$ cat config.mk
export PLATFORM = ihp-sg13g2
export DESIGN_NAME = oclib_bc_serial_link
export DESIGN_NICKNAME = d
export VERILOG_FILES = /design/src/rtl/oclib_bc_serial_link.sv
export SDC_FILE = /design/constraint.sdc
export NUM_CORES = 1
export LEC_CHECK = 0
export BUFFER_PORTS_ARGS = -buffer_cell sg13g2_buf_2
export CAP_MARGIN = 10
export CORE_ASPECT_RATIO = 1.75
export CORE_MARGIN = 20
export CORE_UTILIZATION = 40
export CTS_CLUSTER_DIAMETER = 30
export DETAILED_ROUTE_END_ITERATION = 8
export MAX_ROUTING_LAYER = Metal4
export PLACE_DENSITY = 0.64
export SETUP_SLACK_MARGIN = 0.02
export SYNTH_ARGS = -nofsm -noshare
export SYNTH_HDL_FRONTEND = slang
export SYNTH_SLANG_ARGS = --single-unit
$ cat constraint.sdc
create_clock -name clock -period 2.1 [get_ports clock]
set_input_delay 0.42 -clock clock [delete_from_list [all_inputs] [get_ports clock]]
set_output_delay 0.42 -clock clock [all_outputs]
set_load 0.01 [all_outputs]
$ cat src/rtl/oclib_bc_serial_link.sv
// oclib_bc_serial_link
// Bidirectional serial byte-channel link: a ready/valid word interface on the
// local side and a 2-wire toggle protocol with a 1-wire ack on the link side.
// The TX path buffers words in a small FIFO and sends them one bit at a time.
// Only one toggle is in flight at any moment.
// The RX path synchronises the peer's toggle lines and reassembles words.
// When the output register is still occupied, it stalls the peer by leaving
// the final bit of a word un-acked.
// Optional feature: define OC_BC_SERIAL_LINK_PARITY_EN to append an even-parity
// bit to every word on TX and check it on RX.

module oclib_bc_serial_link #(
  parameter int Width      = 8,
  parameter int FifoDepth  = 4,
  parameter int SyncCycles = 2,
  parameter int MsbFirst   = 1
) (
  input  logic             clock,
  input  logic             resetn,
  input  logic [Width-1:0] tx_data,
  input  logic             tx_valid,
  output logic             tx_ready,
  output logic [1:0]       tx_wire,
  input  logic             tx_ack,
  input  logic [1:0]       rx_wire,
  output logic             rx_ack,
  output logic [Width-1:0] rx_data,
  output logic             rx_valid,
  input  logic             rx_ready,
  output logic             rx_error
);

`ifdef OC_BC_SERIAL_LINK_PARITY_EN
  localparam int FrameBits = Width + 1;
`else
  localparam int FrameBits = Width;
`endif
  localparam int AddrW = (FifoDepth > 1) ? $clog2(FifoDepth) : 1;
  localparam int CntW  = $clog2(FrameBits + 1);

  localparam logic [AddrW:0]  PtrOne    = 1;
  localparam logic [CntW-1:0] CntOne    = 1;
  localparam logic [CntW-1:0] CntFrame  = CntW'(FrameBits);
  localparam logic [CntW-1:0] CntLast   = CntW'(FrameBits - 1);

  typedef enum logic [1:0] {
    TX_IDLE,
    TX_LOAD,
    TX_SEND,
    TX_WAIT
  } tx_state_t;

  // Reverses bit order so the shift register can always send from its top bit.
  function automatic logic [Width-1:0] bit_reverse(input logic [Width-1:0] d);
    logic [Width-1:0] r;
    r = '0;
    for (int i = 0; i < Width; i++) begin
      r[i] = d[Width-1-i];
    end
    return r;
  endfunction

  // Builds the on-wire frame in send order, first bit in the MSB position.
  function automatic logic [FrameBits-1:0] tx_frame(input logic [Width-1:0] d);
    logic [Width-1:0] ordered;
    ordered = (MsbFirst != 0) ? d : bit_reverse(d);
`ifdef OC_BC_SERIAL_LINK_PARITY_EN
    return {ordered, ^d};
`else
    return ordered;
`endif
  endfunction

  // Shifts one received data bit into the assembly register in link order.
  function automatic logic [Width-1:0] rx_shift_in(input logic [Width-1:0] cur,
                                                   input logic b);
    logic [Width-1:0] t;
    if (MsbFirst != 0) begin
      t = cur << 1;
      t[0] = b;
    end else begin
      t = cur >> 1;
      t[Width-1] = b;
    end
    return t;
  endfunction

  // ---------------------------------------------------------------------------
  // TX FIFO
  // ---------------------------------------------------------------------------
  logic [Width-1:0] fifo_mem [FifoDepth];
  logic [AddrW:0]   wr_ptr;
  logic [AddrW:0]   rd_ptr;
  logic             fifo_full;
  logic             fifo_empty;
  logic             fifo_push;
  logic             ready_en;

  assign fifo_empty = (wr_ptr == rd_ptr);
  assign fifo_full  = (wr_ptr[AddrW] != rd_ptr[AddrW]) &&
                      (wr_ptr[AddrW-1:0] == rd_ptr[AddrW-1:0]);
  assign tx_ready   = ready_en & ~fifo_full;
  assign fifo_push  = tx_valid & tx_ready;

  // Write pointer and the ready enable that holds tx_ready low during reset.
  always_ff @(posedge clock) begin
    if (!resetn) begin
      ready_en <= 1'b0;
      wr_ptr   <= '0;
    end else begin
      ready_en <= 1'b1;
      if (fifo_push) begin
        wr_ptr <= wr_ptr + PtrOne;
      end
    end
  end

  // FIFO storage; contents are meaningless until the pointers say otherwise.
  always_ff @(posedge clock) begin
    if (fifo_push) begin
      fifo_mem[wr_ptr[AddrW-1:0]] <= tx_data;
    end
  end

  // ---------------------------------------------------------------------------
  // Synchronisers for the asynchronous link inputs
  // ---------------------------------------------------------------------------
  logic [SyncCycles-1:0]      ack_sync;
  logic [SyncCycles-1:0][1:0] rx_sync;
  logic                       ack_cur;
  logic [1:0]                 rx_cur;

  assign ack_cur = ack_sync[SyncCycles-1];
  assign rx_cur  = rx_sync[SyncCycles-1];

  // Multi-flop synchronisation of tx_ack and both rx_wire lines.
  always_ff @(posedge clock) begin
    if (!resetn) begin
      ack_sync <= '0;
      rx_sync  <= '0;
    end else begin
      ack_sync <= {ack_sync[SyncCycles-2:0], tx_ack};
      rx_sync  <= {rx_sync[SyncCycles-2:0], rx_wire};
    end
  end

  // ---------------------------------------------------------------------------
  // TX state machine
  // ---------------------------------------------------------------------------
  tx_state_t            tx_state;
  logic [FrameBits-1:0] tx_shift;
  logic [CntW-1:0]      bitcnt;

  // Pops words, toggles one line per bit and waits for the peer's ack to match.
  always_ff @(posedge clock) begin
    if (!resetn) begin
      tx_state <= TX_IDLE;
      tx_wire  <= 2'b00;
      tx_shift <= '0;
      bitcnt   <= '0;
      rd_ptr   <= '0;
    end else begin
      case (tx_state)
        TX_IDLE: begin
          if (!fifo_empty) begin
            tx_state <= TX_LOAD;
          end
        end
        TX_LOAD: begin
          tx_shift <= tx_frame(fifo_mem[rd_ptr[AddrW-1:0]]);
          rd_ptr   <= rd_ptr + PtrOne;
          bitcnt   <= CntFrame;
          tx_state <= TX_SEND;
        end
        TX_SEND: begin
          if (tx_shift[FrameBits-1]) begin
            tx_wire[1] <= ~tx_wire[1];
          end else begin
            tx_wire[0] <= ~tx_wire[0];
          end
          tx_shift <= tx_shift << 1;
          tx_state <= TX_WAIT;
        end
        TX_WAIT: begin
          if (ack_cur == (tx_wire[0] ^ tx_wire[1])) begin
            bitcnt <= bitcnt - CntOne;
            if (bitcnt != CntOne) begin
              tx_state <= TX_SEND;
            end else if (!fifo_empty) begin
              tx_state <= TX_LOAD;
            end else begin
              tx_state <= TX_IDLE;
            end
          end
        end
        default: begin
          tx_state <= TX_IDLE;
        end
      endcase
    end
  end

  // ---------------------------------------------------------------------------
  // RX path
  // ---------------------------------------------------------------------------
  logic [1:0]       rx_seen;
  logic [1:0]       rx_diff;
  logic             rx_one;
  logic             rx_both;
  logic             rx_bit;
  logic             rx_last;
  logic             out_free;
  logic [CntW-1:0]  rx_cnt;
  logic [Width-1:0] rx_shift;
  logic [Width-1:0] rx_shift_next;

  assign rx_diff       = rx_cur ^ rx_seen;
  assign rx_one        = (rx_diff == 2'b01) || (rx_diff == 2'b10);
  assign rx_both       = (rx_diff == 2'b11);
  assign rx_bit        = rx_diff[1];
  assign rx_last       = (rx_cnt == CntLast);
  assign out_free      = ~rx_valid | rx_ready;
  assign rx_shift_next = rx_shift_in(rx_shift, rx_bit);

  // Accepts line changes against the last acked state.
  // A held final bit stays pending until the output register frees up.
  always_ff @(posedge clock) begin
    if (!resetn) begin
      rx_seen  <= 2'b00;
      rx_cnt   <= '0;
      rx_shift <= '0;
      rx_data  <= '0;
      rx_valid <= 1'b0;
      rx_error <= 1'b0;
      rx_ack   <= 1'b0;
    end else begin
      rx_ack <= rx_seen[0] ^ rx_seen[1];
      if (rx_valid && rx_ready) begin
        rx_valid <= 1'b0;
      end
      if (rx_both) begin
        rx_error <= 1'b1;
        rx_seen  <= rx_cur;
      end else if (rx_one) begin
        if (!rx_last) begin
          rx_shift <= rx_shift_next;
          rx_cnt   <= rx_cnt + CntOne;
          rx_seen  <= rx_cur;
        end else begin
`ifdef OC_BC_SERIAL_LINK_PARITY_EN
          if (rx_bit != (^rx_shift)) begin
            rx_error <= 1'b1;
            rx_seen  <= rx_cur;
            rx_cnt   <= '0;
          end else if (out_free) begin
            rx_data  <= rx_shift;
            rx_valid <= 1'b1;
            rx_seen  <= rx_cur;
            rx_cnt   <= '0;
          end
`else
          if (out_free) begin
            rx_data  <= rx_shift_next;
            rx_valid <= 1'b1;
            rx_shift <= rx_shift_next;
            rx_seen  <= rx_cur;
            rx_cnt   <= '0;
          end
`endif
        end
      end
    end
  end

endmodule

# Word-level counts from Yosys, hierarchy flattened
# Memory sizes are Yosys's and may differ from the RTL's. A register that Yosys moved wholly into a read port is not among the register bits.
# Index checks and enable logic that the tools add are counted.
word_totals:
  ff_bits: 53
  latch_bits: 0
  ramBits: 32
  romBits: 0
  input_bits: 15
  output_inout_bits: 14
  wordCells: 91
  mem_count: 1
mem_list:
  columns: ["memory", "depth", "word_bits", "rd", "rd_clocked_by_memory_dff", "wr", "line_no", "source"]
  rows:
  - ["fifo_mem", 4, 8, 1, 1, 1, "91", "logic [Width-1:0] fifo_mem [FifoDepth];"]
classes:
  n_addsub: 4
  mul: 0
  div: 0
  n_lt_le_gt_ge: 0
  n_eq_ne: 16
  shift: 0
  mux: 26
  bitwise: 12
  reduce_logical: 14
op_table:
  columns: ["cell", "count"]
  rows:
  - ["2-bit 2-to-1 mux", 9]
  - ["8-bit one-hot mux with 2 select lines", 1]
  - ["7-bit 2-to-1 mux", 2]
  - ["4-bit 2-to-1 mux", 3]
  - ["2-bit AND reduction", 5]
  - ["1-bit 2-to-1 mux", 9]
  - ["2-bit == test (second input constant)", 4]
  - ["2-bit one-hot mux with 4 select lines", 1]
  - ["4-bit one-hot mux with 2 select lines", 1]
  - ["3-bit by 1-bit adder with 3-bit output (second input constant)", 2]
  - ["1-bit inverter", 6]
  - ["2-bit nonzero test", 3]
  - ["4-bit by 1-bit adder with 4-bit output (second input constant)", 1]
  - ["2-bit by 1-bit == test with 1-bit output (second input constant)", 2]
  - ["4-bit by 3-bit == test with 1-bit output (second input constant)", 1]
  - ["2-bit inequality test (second input constant)", 2]
  - ["4-bit by 1-bit inequality test with 1-bit output (second input constant)", 1]
  - ["4-bit AND reduction", 1]
  - ["4-bit by 1-bit subtractor with 4-bit output (second input constant)", 1]
  - ["3-bit == test", 1]
  - ["3-bit by 2-bit inequality test with 1-bit output (second input constant)", 1]
  - ["3-bit AND reduction", 1]
  - ["1-bit AND", 2]
  - ["2-bit == test", 1]
  - ["other kinds (9)", 11]

# Longest topological paths before layout
# Gate-level depths: netlist (run 1).
depth:
  word_depth: 7
  mapped_depth: 6
  mapped_depth_nobuf: 4

# Worst setup path before layout (run 1)
# OpenSTA, ideal clock, no wires.
synth_timing:
  path_type: "flip-flop to flip-flop"
  start: "reg rx_seen[1]"
  end: "reg rx_data[1]"
  setup_time_ns: 0.122
  arrival_time_ns: 1.100
  required_ns: 1.978
  path_slack_ns: 0.878
  path_stages_with_launch: 5
  path_buffers: 0
  synth_period_minus_slack_ns: 1.222
  cell_sequence: "dfrbpq_1 xor2_1 xnor2_1 nor3_2 mux2_1"
synth_between:
  elab_chain_len: 4
  word_cells_on_any_way: 7
  classes_between: "3 x eq/ne; 2 x bitwise; 2 x reduce/logical"
synth_lines:
  columns: ["element", "line_no", "source"]
  rows:
  - ["from (decl)", "206", "logic [1:0] rx_seen;"]
  - ["from (signal assigned)", "243", "rx_seen <= rx_cur;"]
  - ["from (signal assigned)", "248", "rx_seen <= rx_cur;"]
  - ["from (signal assigned)", "266", "rx_seen <= rx_cur;"]
  - ["2-bit bitwise XOR (*)", "217", "assign rx_diff = rx_cur ^ rx_seen;"]
  - ["2-bit by 1-bit == test with 1-bit output, or another cell as far along", "218", "assign rx_one = (rx_diff == 2'b01) || (rx_diff == 2'b10);"]
  - ["1-bit logical OR or 1-bit inverter (tied branches)", null, null]
  - ["4-bit AND reduction (no source line) (*)", null, null]
  - ["to (signal assigned)", "263", "rx_data <= rx_shift_next;"]
  - ["to (decl)", "27", "output logic [Width-1:0] rx_data,"]
# Mark *: on every way between the ends. The rest lies on a longest branch, timed or not.
# A chain may end at the register's enable or synchronous reset.

# Final worst setup path (run 1)
layout_timing:
  start: "reg rx_seen[1]"
  end: "reg rx_data[2]"
# The elaborated chain is that of the path after synthesis.

==> results.sh, run 1 <==
export IMPL_status="finished with violations"
export IMPL_violations="max-fanout violations"
export IMPL_dieHeight_um=219
export IMPL_whs_endpoint="rx_cur[0]$_SDFF_PN0_"
export IMPL_routedLengthmetal2_mm=6.65
export IMPL_clk_path_buf_depth=2
export IMPL_fin_crit_sh_pct=68.5
export IMPL_reg2reg_setup_slack_ps=660
export IMPL_path_delay_family="XOR/XNOR gates"
export IMPL_overflow=0
export IMPL_worst_slew_pin_slew_ps=555
export IMPL_post_cts_repair_setup_buffers=0
export IMPL_core_mm2=0.0177
export IMPL_rsz0062_at_grt="no"
export IMPL_fmax_mhz=695
export IMPL_cts_sinks=87
export IMPL_cp_end_kind="flop"
export IMPL_nWellTaps=0
export IMPL_mostFrequentLayoutCells="dfrbpq_1, tiehi, mux2_1"
export IMPL_gp_congestion=0.583
export IMPL_wl_per_cell_um=21.9
export IMPL_post_cts_resized=0
export IMPL_crit_type="flop to flop"
export IMPL_netlist_instances=346
export IMPL_top_level_ports=29
export IMPL_final_nets=493
export IMPL_pre_cts_ws_ps=636
export IMPL_yosys_warnings=1
export IMPL_dr_wl_metal4_um=60
export IMPL_drtAntennaViolNets=0
export IMPL_cp_required_ps=2280
export IMPL_track_usage_pct=6.91
export IMPL_insertion_delay_ps=300
export IMPL_hpwlAfterDp_mm=7.90
export IMPL_num_rows=46
export IMPL_maxCapViolations=0
export IMPL_hp_start="rx_sync[0]$_SDFF_PN0_"
export IMPL_viasPerCell=5.37
export IMPL_diodes=0
export IMPL_timing_rr_start="rx_seen[1]$_SDFFE_PN0P_"
export IMPL_r2r_end="rx_data[2]$_SDFFE_PN0P_"
export IMPL_portBuffers=28
export IMPL_hold_viol=0
export IMPL_antenna_found_initial=0
export IMPL_grt_first_pass_wirelength_mm=17.3
export IMPL_start_util_pct=41.5
export IMPL_synth_seq_cells=87
export IMPL_ys_types=33
export IMPL_setup_violations=0
export IMPL_grt_max_degree=17
export IMPL_critPathBufInv=0
export IMPL_cp_start_kind="flop"
export IMPL_cts_tree="done"
export IMPL_fin_ws_ps=661
export IMPL_slowest_delay_ps=380
export IMPL_drc=0
export IMPL_syn_area_mm2=0.00734
export IMPL_min_period_ps=1440
export IMPL_power_leakage_nw=596
export IMPL_drt_wl_total_mm=10.6
export IMPL_grt_pass1_vias=2766
export IMPL_clk_transition_reported_paths_ps=30
export IMPL_arrival_ps=1620
export IMPL_root_buffer="buf_8"
export IMPL_skew_ps=8.19
export IMPL_numCtsBuffers=17
export IMPL_cp_slowest_cell="nor3_2"
export IMPL_timing_final_max_slew_violations=0
export IMPL_syn2layout_area_growth_pct=22.7
export IMPL_via_count=2606
export IMPL_power_density_mw_per_mm2=553
export IMPL_first_pass_iters=4
export IMPL_yosysSeqAreaShare_pct=58.1
export IMPL_drive_gt1_share_pct=10.3
export IMPL_reg2reg_depth=4
export IMPL_finalSetupTns_ps=0
export IMPL_wl_metal3_mm=3.91
export IMPL_fill_cells=980
export IMPL_min_path_cells=1
export IMPL_drv_fanout=1
export IMPL_ctsHoldBuffers=0
export IMPL_final_util_pct=50.9
export IMPL_crit_chain="xor2_1, xnor2_1, nor3_2, mux2_1"
export IMPL_ir_worst_vdd_uv=5220
export IMPL_slew_headroom_pct=77.9
export IMPL_worstHoldPathType="flop to flop"
export IMPL_drtIter0Drc=114
export IMPL_cts_max_level=4
export IMPL_avgSynthCellArea_um2=21.2
export IMPL_worstPathMaxFanout=8
export IMPL_die_area_mm2=0.0312
export IMPL_timing_hold_ws_ps=257
export IMPL_chipWidth_um=142
-- state kept, by name, indices dropped and copies added, names as in the netlist, 3 cells and up, named ones only --
name,cells
tx_shift,8
bitcnt,4
rd_ptr,3
rx_shift,7
rx_cnt,4
fifo_mem,32
rx_data,8
wr_ptr,3
-- where the power goes --
group | switching, mW | internal [mW]
combinational | 0.260 | 0.336
clock | 0.520 | 1.15
sequential | 0.140 | 2.56
total | 0.921 | 4.05
-- area by class of cell --
cell class                      instances  area, µm²  share of cell area [%]
Timing Repair Buffer                   44        370                    4.11
Multi-Input combinational cell        229       2870                    31.9
Sequential cell                        87       4260                    47.4
Tie cell                               87        631                    7.02
Clock buffer                           17        749                    8.33
Inverter                               12       65.3                   0.726
Clock inverter                          9       49.0                   0.544
-- per-layer routing --
| layer | vias to the layer above | track usage, % | part of all wire [%] |
|---|---|---|---|
| Metal5 | - | - | 0 |
| Metal3 | 14 | 6.59 | 37 |
| Metal1 | 1468 | - | - |
| Metal4 | 0 | 0 | 0.56 |
| Metal2 | 1124 | 14.2 | 63 |
-- cells by family (layout without fill, tap and decap cells) --
| family | after synthesis | after routing | synth area share, % |
|---|---|---|---|
| XOR/XNOR | 14 | 14 | 2.77 |
| flip-flops | 87 | 87 | 58.1 |
| other | 1 | 87 | 0.0989 |
| buffers and inverters | 29 | 82 | 2.67 |
| multiplexers | 59 | 59 | 16.8 |
| AND/OR/NAND/NOR | 123 | 123 | 15.2 |
| AO/OA/AOI/OAI | 33 | 33 | 4.35 |
-- synthesized netlist by cell type, drive strengths merged --
cell type   n  share of area [%]
nand2      23                2.3
nor2b       5               0.62
a21o        1               0.17
mux4        8                4.2
tiehi       1              0.099
nor2       19                1.9
or3         2               0.37
nor4        4               0.74
nand3      17                2.1
buf        17                1.8
nor3        9                1.2
inv        12               0.89
xor2        6                1.2
a221oi      3               0.59
xnor2       8                1.6
and4        1               0.20
and2       27                3.3
nand2b      6               0.74
o21ai      18                2.2
a21oi      11                1.4
or2         1               0.12
mux2       51                 13
dfrbpq     87                 58
nand4       2               0.30
and3        3               0.52
nand3b      2               0.35
or4         2               0.42
-- metrics by stage --
step / cell area, µm² / std cells / power, mW
after floorplan: 7960 / 432 / 3.17
after global placement: 8200 / 459 / 3.31
after detailed placement: 8200 / 459 / 3.32
after CTS: 9000 / 485 / 5.01
after global routing: 9000 / 485 / 5.15
final: 9000 / 485 / 4.97
-- worst max-delay path by stage --
stage | from | to | slack (ps) | cells after the start
after floorplan | rx_seen[1]$_SDFFE_PN0P_ | rx_data[1]$_SDFFE_PN0P_ | 880 | 4
after CTS | rx_seen[1]$_SDFFE_PN0P_ | rx_data[3]$_SDFFE_PN0P_ | 640 | 4
final | rx_seen[1]$_SDFFE_PN0P_ | rx_data[2]$_SDFFE_PN0P_ | 660 | 4
after global placement | rx_seen[1]$_SDFFE_PN0P_ | rx_data[6]$_SDFFE_PN0P_ | 660 | 4
after detailed placement | tx_valid | fifo_mem[0][5]$_DFFE_PP_ | 640 | 4
after global routing | rx_seen[1]$_SDFFE_PN0P_ | rx_data[2]$_SDFFE_PN0P_ | 550 | 4
Power figures use the tool's default switching activity.
==> run 2, diff against run 1 <==
- ABC_AREA: default -> 1
- PLACE_DENSITY: 0.64 -> 0.66
- clock period: 2.1 -> 1.2 ns (I/O delays scaled with it)
==> run 2 against run 1 <==
Compared with the run above:
- the flow still finishes with violations (max-fanout violations)
- sequential share of layout area down 3.6 points
- synthesized area grew 6.2%
- combinational power grew 120%
- final area up 8.5%
- sequential power grew 79%
- synthesized cell count is 49% higher
- clock-buffer cell count unchanged
- clock power grew 75%
- non-clock buffer count increased by 45
==> results.sh, run 2 <==
export IMPL_worstHoldPathType="input port to flop"
export IMPL_nWellTaps=0
export IMPL_chipWidth_um=146
export IMPL_numCtsBuffers=17
export IMPL_num_rows=48
export IMPL_drtIter0Drc=202
export IMPL_maxCapViolations=0
export IMPL_insertion_delay_ps=290
export IMPL_yosys_top_cells_area="dfrbpq_1, nand2_1, nor2_1"
export IMPL_timing_final_max_slew_violations=0
export IMPL_power_leakage_nw=630
export IMPL_drc=0
export IMPL_final_nets=691
export IMPL_timing_rr_start="rd_ptr[0]$_SDFFE_PN0P_"
export IMPL_cp_start_kind="flop"
export IMPL_fmax_mhz=853
export IMPL_portBuffers=28
export IMPL_path_delay_family="simple AND/OR/NAND/NOR gates"
export IMPL_routedLengthmetal2_mm=8.18
export IMPL_cp_required_ps=1380
export IMPL_synth_seq_cells=87
export IMPL_grt_pass1_vias=3555
export IMPL_clk_transition_reported_paths_ps=30
export IMPL_core_mm2=0.0191
export IMPL_yosysTopAreaCellShare_pct=54.7
export IMPL_power_mw=9.10
export IMPL_clk_path_buf_depth=2
export IMPL_drt_wl_total_mm=13.3
export IMPL_reg2reg_depth=9
export IMPL_start_util_pct=40.8
export IMPL_grt_max_degree=17
export IMPL_pre_cts_ws_ps=-84.7
export IMPL_mostFrequentLayoutCells="nand2_1, tiehi, dfrbpq_1"
export IMPL_status="finished with violations"
export IMPL_setup_violations=0
export IMPL_critPathBufInv=3
export IMPL_syn2layout_area_growth_pct=25.3
export IMPL_hold_viol=0
export IMPL_grt_first_pass_wirelength_mm=21.5
export IMPL_final_common_cell="nand2_1"
export IMPL_min_path_cells=3
export IMPL_drtAntennaViolNets=0
export IMPL_synth_largest_area_cell="dfrbpq_1"
export IMPL_cts_max_level=4
export IMPL_viasPerCell=5.24
export IMPL_hp_start="rx_wire[1]"
export IMPL_via_count=3579
export IMPL_skew_ps=4.94
export IMPL_netlist_instances=514
export IMPL_crit_type="flop to flop"
export IMPL_slowest_delay_ps=190
export IMPL_overflow=0
export IMPL_place_area_mm2=0.00869
export IMPL_syn_area_mm2=0.00779
export IMPL_rsz0062_at_grt="yes"
export IMPL_cts_sinks=87
export IMPL_ir_worst_vdd_uv=10900
export IMPL_crit_top_cell="nand3_1"
export IMPL_fin_crit_sh_pct=97.7
export IMPL_dr_wl_metal4_um=516
export IMPL_root_buffer="buf_8"
export IMPL_track_usage_pct=7.97
export IMPL_cts_tree="done"
export IMPL_avgSynthCellArea_um2=15.2
export IMPL_reg2reg_setup_slack_ps=30
export IMPL_violations="max-fanout violations"
export IMPL_synth_most_common_cell="nand2_1"
export IMPL_top_level_ports=29
export IMPL_synth_top_flop_cell="dfrbpq_1"
export IMPL_gp_congestion=0.594
export IMPL_wl_per_cell_um=19.5
export IMPL_ctsHoldBuffers=0
export IMPL_fin_ws_ps=27.1
export IMPL_antenna_found_initial=0
export IMPL_fill_cells=1111
export IMPL_synth_common_cells="nand2_1, dfrbpq_1, nor2_1"
export IMPL_arrival_ps=1350
export IMPL_largest_register_ffs=32
export IMPL_yosys_warnings=1
export IMPL_whs_endpoint="rx_sync[1]$_SDFF_PN0_"
export IMPL_crit_chain="xnor2_1, nand3_1, buf_4, nand3_1, buf_1, nor2_2, buf_8, nand2_2, nand2_1"
export IMPL_first_pass_iters=4
export IMPL_ys_types=25
export IMPL_r2r_end="fifo_mem[3][1]$_DFFE_PP_"
export IMPL_yosysSeqAreaShare_pct=54.7
export IMPL_min_period_ps=1170
export IMPL_worstPathMaxFanout=8
export IMPL_wl_metal3_mm=4.61
export IMPL_cp_slowest_cell="dfrbpq_2"
export IMPL_dieHeight_um=225
export IMPL_drv_fanout=1
export IMPL_diodes=0
export IMPL_hpwlAfterDp_mm=10.2
export IMPL_die_area_mm2=0.0327
export IMPL_drive_gt1_share_pct=11.9
export IMPL_cp_end_kind="flop"
export IMPL_slew_headroom_pct=91.0
export IMPL_final_area_mm2=0.00976
export IMPL_power_density_mw_per_mm2=932
export IMPL_worst_slew_pin_slew_ps=226
-- run 2: cell types whose count changed in the layout (fill, tap and decap cells not counted), moves of 14 or more --
cell,previous run,this run
and2_1,27,1
nor2_1,18,48
nand3_1,17,33
nor3_1,8,22
nand4_1,2,16
nand2_1,23,115
a21oi_1,11,34
buf_1,16,45
inv_1,21,57
mux2_1,51,0
-- run 2: cell type report --
class                           instances  area (µm²)  area share [%]
Sequential cell                        87        4270            43.7
Clock buffer                           17         749            7.68
Inverter                               50         279            2.86
Timing Repair Buffer                   89         826            8.46
Tie cell                               87         631            6.47
Clock inverter                          9        49.0           0.502
Multi-Input combinational cell        344        2960            30.3
-- run 2: logic make-up (layout without fill, tap and decap cells) --
group / count (synthesis) / in the layout / synth area share (%)
other: 1 / 87 / 0.0932
DFF: 87 / 87 / 54.7
buffers and inverters: 82 / 165 / 7.83
and+or+nand+nor: 264 / 264 / 27.1
xor gates and xnor gates: 12 / 12 / 2.24
AOI/OAI and AO/OA: 68 / 68 / 8.01
-- run 2: timing repair --
action                                  CTS  global route
endpoints found under the hold margin     0             0
setup buffers                            13             9
endpoints found under the setup margin   33            48
gates resized for setup                   2            22
pin swaps                                 4             7
-- run 2: metrics by stage --
stage	TNS, ps	util, %	std cells	hold slack (ps)
floorplan	0	-	600	241
global placement	-45.9	45.6	637	246
detailed placement	-927	45.6	637	247
CTS	-4.61	50.4	676	80.9
global route	-1050	51.2	683	75.5
finish	0	51.2	683	96.0
-- run 2: worst register-to-register path, stage by stage (launching register included) --
cell	delay (ps)
dfrbpq_2	190
xnor2_1	140
nand3_1	70
buf_4	110
nand3_1	170
buf_1	130
nor2_2	70
buf_8	100
nand2_2	50
nand2_1	40
-- run 2: how the worst max path moves through the flow --
| stage | start | slack [ps] | cells after the start | end |
|---|---|---|---|---|
| 2_1_floorplan | wr_ptr[0]$_SDFFE_PN0P_ | 190 | 10 | fifo_mem[0][0]$_DFFE_PP_ |
| 3_3_place_gp | rd_ptr[1]$_SDFFE_PN0P_ | -10 | 6 | fifo_mem[3][5]$_DFFE_PP_ |
| 3_5_place_dp | wr_ptr[0]$_SDFFE_PN0P_ | -80 | 6 | fifo_mem[1][6]$_DFFE_PP_ |
| 4_1_cts | wr_ptr[1]$_SDFFE_PN0P_ | -5 | 6 | tx_ready |
| 5_1_grt | rd_ptr[0]$_SDFFE_PN0P_ | -80 | 9 | fifo_mem[3][1]$_DFFE_PP_ |
| 6_report | rd_ptr[0]$_SDFFE_PN0P_ | 30 | 9 | fifo_mem[3][1]$_DFFE_PP_ |
-- run 2: layer usage --
layer   global-route usage (%)  share of wire (%)  up-vias
Metal5                       -                  0        -
Metal4                       0                3.9        0
Metal3                    6.96                 35       65
Metal1                       -                  -     1964
Metal2                    17.3                 61     1550
-- run 2: report_power, final --
group / total, mW / switching [mW] / internal, mW
sequential: 4.84 / 0.223 / 4.62
clock: 2.93 / 0.916 / 2.02
combinational: 1.33 / 0.786 / 0.540
total: 9.10 / 1.93 / 7.17
==> run 3, diff against run 2 <==
- REMOVE_ABC_BUFFERS: default -> 1
==> run 3 against run 2 <==
Compared with the run above:
- the flow still finishes with violations (max-fanout violations)
- sequential share of layout area about the same
- non-clock buffer count is 4 higher
- die area unchanged
- final area about the same
- clock skew grew 0.74 ps
- cell count is 0.59% higher
- critical path type is now flop to output pin
==> results.sh, run 3 (synthesized netlist as in run 2, its figures left out) <==
export IMPL_status="finished with violations"
export IMPL_violations="max-fanout violations"
export IMPL_slew_headroom_pct=89.0
export IMPL_min_period_ps=1170
export IMPL_final_common_cell="nand2_1"
export IMPL_arrival_ps=930
export IMPL_cp_end_kind="output pin"
export IMPL_top_level_ports=29
export IMPL_hp_start="tx_ack"
export IMPL_nWellTaps=0
export IMPL_drtAntennaViolNets=0
export IMPL_track_usage_pct=7.80
export IMPL_ctsHoldBuffers=0
export IMPL_wl_per_cell_um=19.0
export IMPL_die_area_mm2=0.0327
export IMPL_fill_cells=1120
export IMPL_place_area_mm2=0.00865
export IMPL_drv_fanout=1
export IMPL_diodes=0
export IMPL_cts_tree="done"
export IMPL_clk_transition_reported_paths_ps=30
export IMPL_fin_crit_sh_pct=97.7
export IMPL_reg2reg_depth=9
export IMPL_start_util_pct=40.8
export IMPL_placed_cells=635
export IMPL_reg2reg_setup_slack_ps=70
export IMPL_timing_rr_start="rd_ptr[1]$_SDFFE_PN0P_"
export IMPL_power_leakage_nw=626
export IMPL_skew_ps=5.68
export IMPL_worstPathMaxFanout=3
export IMPL_setup_violations=0
export IMPL_root_buffer="buf_8"
export IMPL_chipWidth_um=146
export IMPL_final_nets=695
export IMPL_hold_viol=0
export IMPL_rsz0062_at_grt="yes"
export IMPL_mostFrequentLayoutCells="nand2_1, tiehi, dfrbpq_1"
export IMPL_min_path_cells=3
export IMPL_fmax_mhz=853
export IMPL_drive_gt1_share_pct=11.6
export IMPL_cts_max_level=4
export IMPL_num_rows=48
export IMPL_worstHoldPathType="input port to flop"
export IMPL_dieHeight_um=225
export IMPL_whs_endpoint="ack_sync[0]$_SDFF_PN0_"
export IMPL_core_mm2=0.0191
export IMPL_clk_path_buf_depth=2
export IMPL_final_cells=687
export IMPL_antenna_found_initial=0
export IMPL_overflow=0
export IMPL_fin_ws_ps=28.1
export IMPL_via_count=3586
export IMPL_syn2layout_area_growth_pct=25.2
export IMPL_ir_worst_vdd_uv=14400
export IMPL_timing_final_max_slew_violations=0
export IMPL_worst_slew_pin_slew_ps=277
export IMPL_power_mw=9.10
export IMPL_cts_sinks=87
export IMPL_grt_max_degree=17
export IMPL_cp_required_ps=960
export IMPL_numCtsBuffers=17
export IMPL_power_density_mw_per_mm2=933
export IMPL_drt_wl_total_mm=13.1
export IMPL_maxCapViolations=0
export IMPL_timing_hold_ws_ps=87.7
export IMPL_grt_first_pass_wirelength_mm=21.1
export IMPL_drtIter0Drc=170
export IMPL_portBuffers=28
export IMPL_first_pass_iters=4
export IMPL_grt_pass1_vias=3533
export IMPL_crit_type="flop to output pin"
export IMPL_largest_register_ffs=32
export IMPL_drc=0
export IMPL_cp_start_kind="flop"
export IMPL_insertion_delay_ps=300
export IMPL_gp_congestion=0.584
export IMPL_final_area_mm2=0.00976
export IMPL_viasPerCell=5.22
export IMPL_hpwlAfterDp_mm=9.75
export IMPL_r2r_end="fifo_mem[3][5]$_DFFE_PP_"
export IMPL_pre_cts_ws_ps=-127
[run 3: changes by cell type in the layout (fill, tap and decap cells not counted), sizes merged]
cell,change
buf,+4
[run 3: where the power goes]
part           internal (mW)  switching, mW
registers               4.62          0.211
clock network           2.02          0.911
logic                  0.556          0.788
total                   7.19           1.91
[run 3: layer usage]
layer,up-vias,GRT usage (%),wire (µm)
Metal5,-,-,0
Metal3,60,7.35,4440
Metal1,1974,-,-
Metal4,0,0,247
Metal2,1552,16.2,8390
[run 3: worst max-delay path by stage]
stage | startpoint | end | cells after the start
2_1_floorplan | rx_seen[1]$_SDFFE_PN0P_ | rx_cnt[0]$_SDFFE_PN0P_ | 7
3_3_place_gp | wr_ptr[0]$_SDFFE_PN0P_ | fifo_mem[3][2]$_DFFE_PP_ | 6
3_5_place_dp | wr_ptr[0]$_SDFFE_PN0P_ | fifo_mem[3][5]$_DFFE_PP_ | 6
4_1_cts | wr_ptr[1]$_SDFFE_PN0P_ | tx_ready | 6
5_1_grt | wr_ptr[1]$_SDFFE_PN0P_ | tx_ready | 6
6_report | wr_ptr[1]$_SDFFE_PN0P_ | tx_ready | 6
[run 3: worst max-delay path, cell delays in order, from the launching register on]
cell and delay [ps]:
dfrbpq_2 190, xnor2_1 120, buf_2 110, nand2_2 40, nor2_2 50, nor2_1 40, buf_2 80
[run 3: area by class of cell]
type                            instances  area [µm²]  area share [%]
Inverter                               50         279            2.86
Clock buffer                           17         749            7.68
Timing Repair Buffer                   93         829            8.50
Tie cell                               87         631            6.47
Multi-Input combinational cell        344        2950            30.2
Sequential cell                        87        4270            43.8
Clock inverter                          9        49.0           0.502
[run 3: timing repair]
| item | 4_1_cts | 5_1_grt |
|---|---|---|
| gates cloned | 0 | 0 |
| setup buffers | 16 | 11 |
| setup endpoints to repair | 33 | 29 |
| pin swaps | 4 | 7 |
| gates resized for setup | 4 | 18 |
[run 3: stage by stage]
step	TNS, ps	util (%)
3_3_place_gp	-822	45.3
6_report	0	51.2
3_5_place_dp	-1690	45.3
2_1_floorplan	0	-
5_1_grt	-329	51.2
4_1_cts	-7.75	50.4
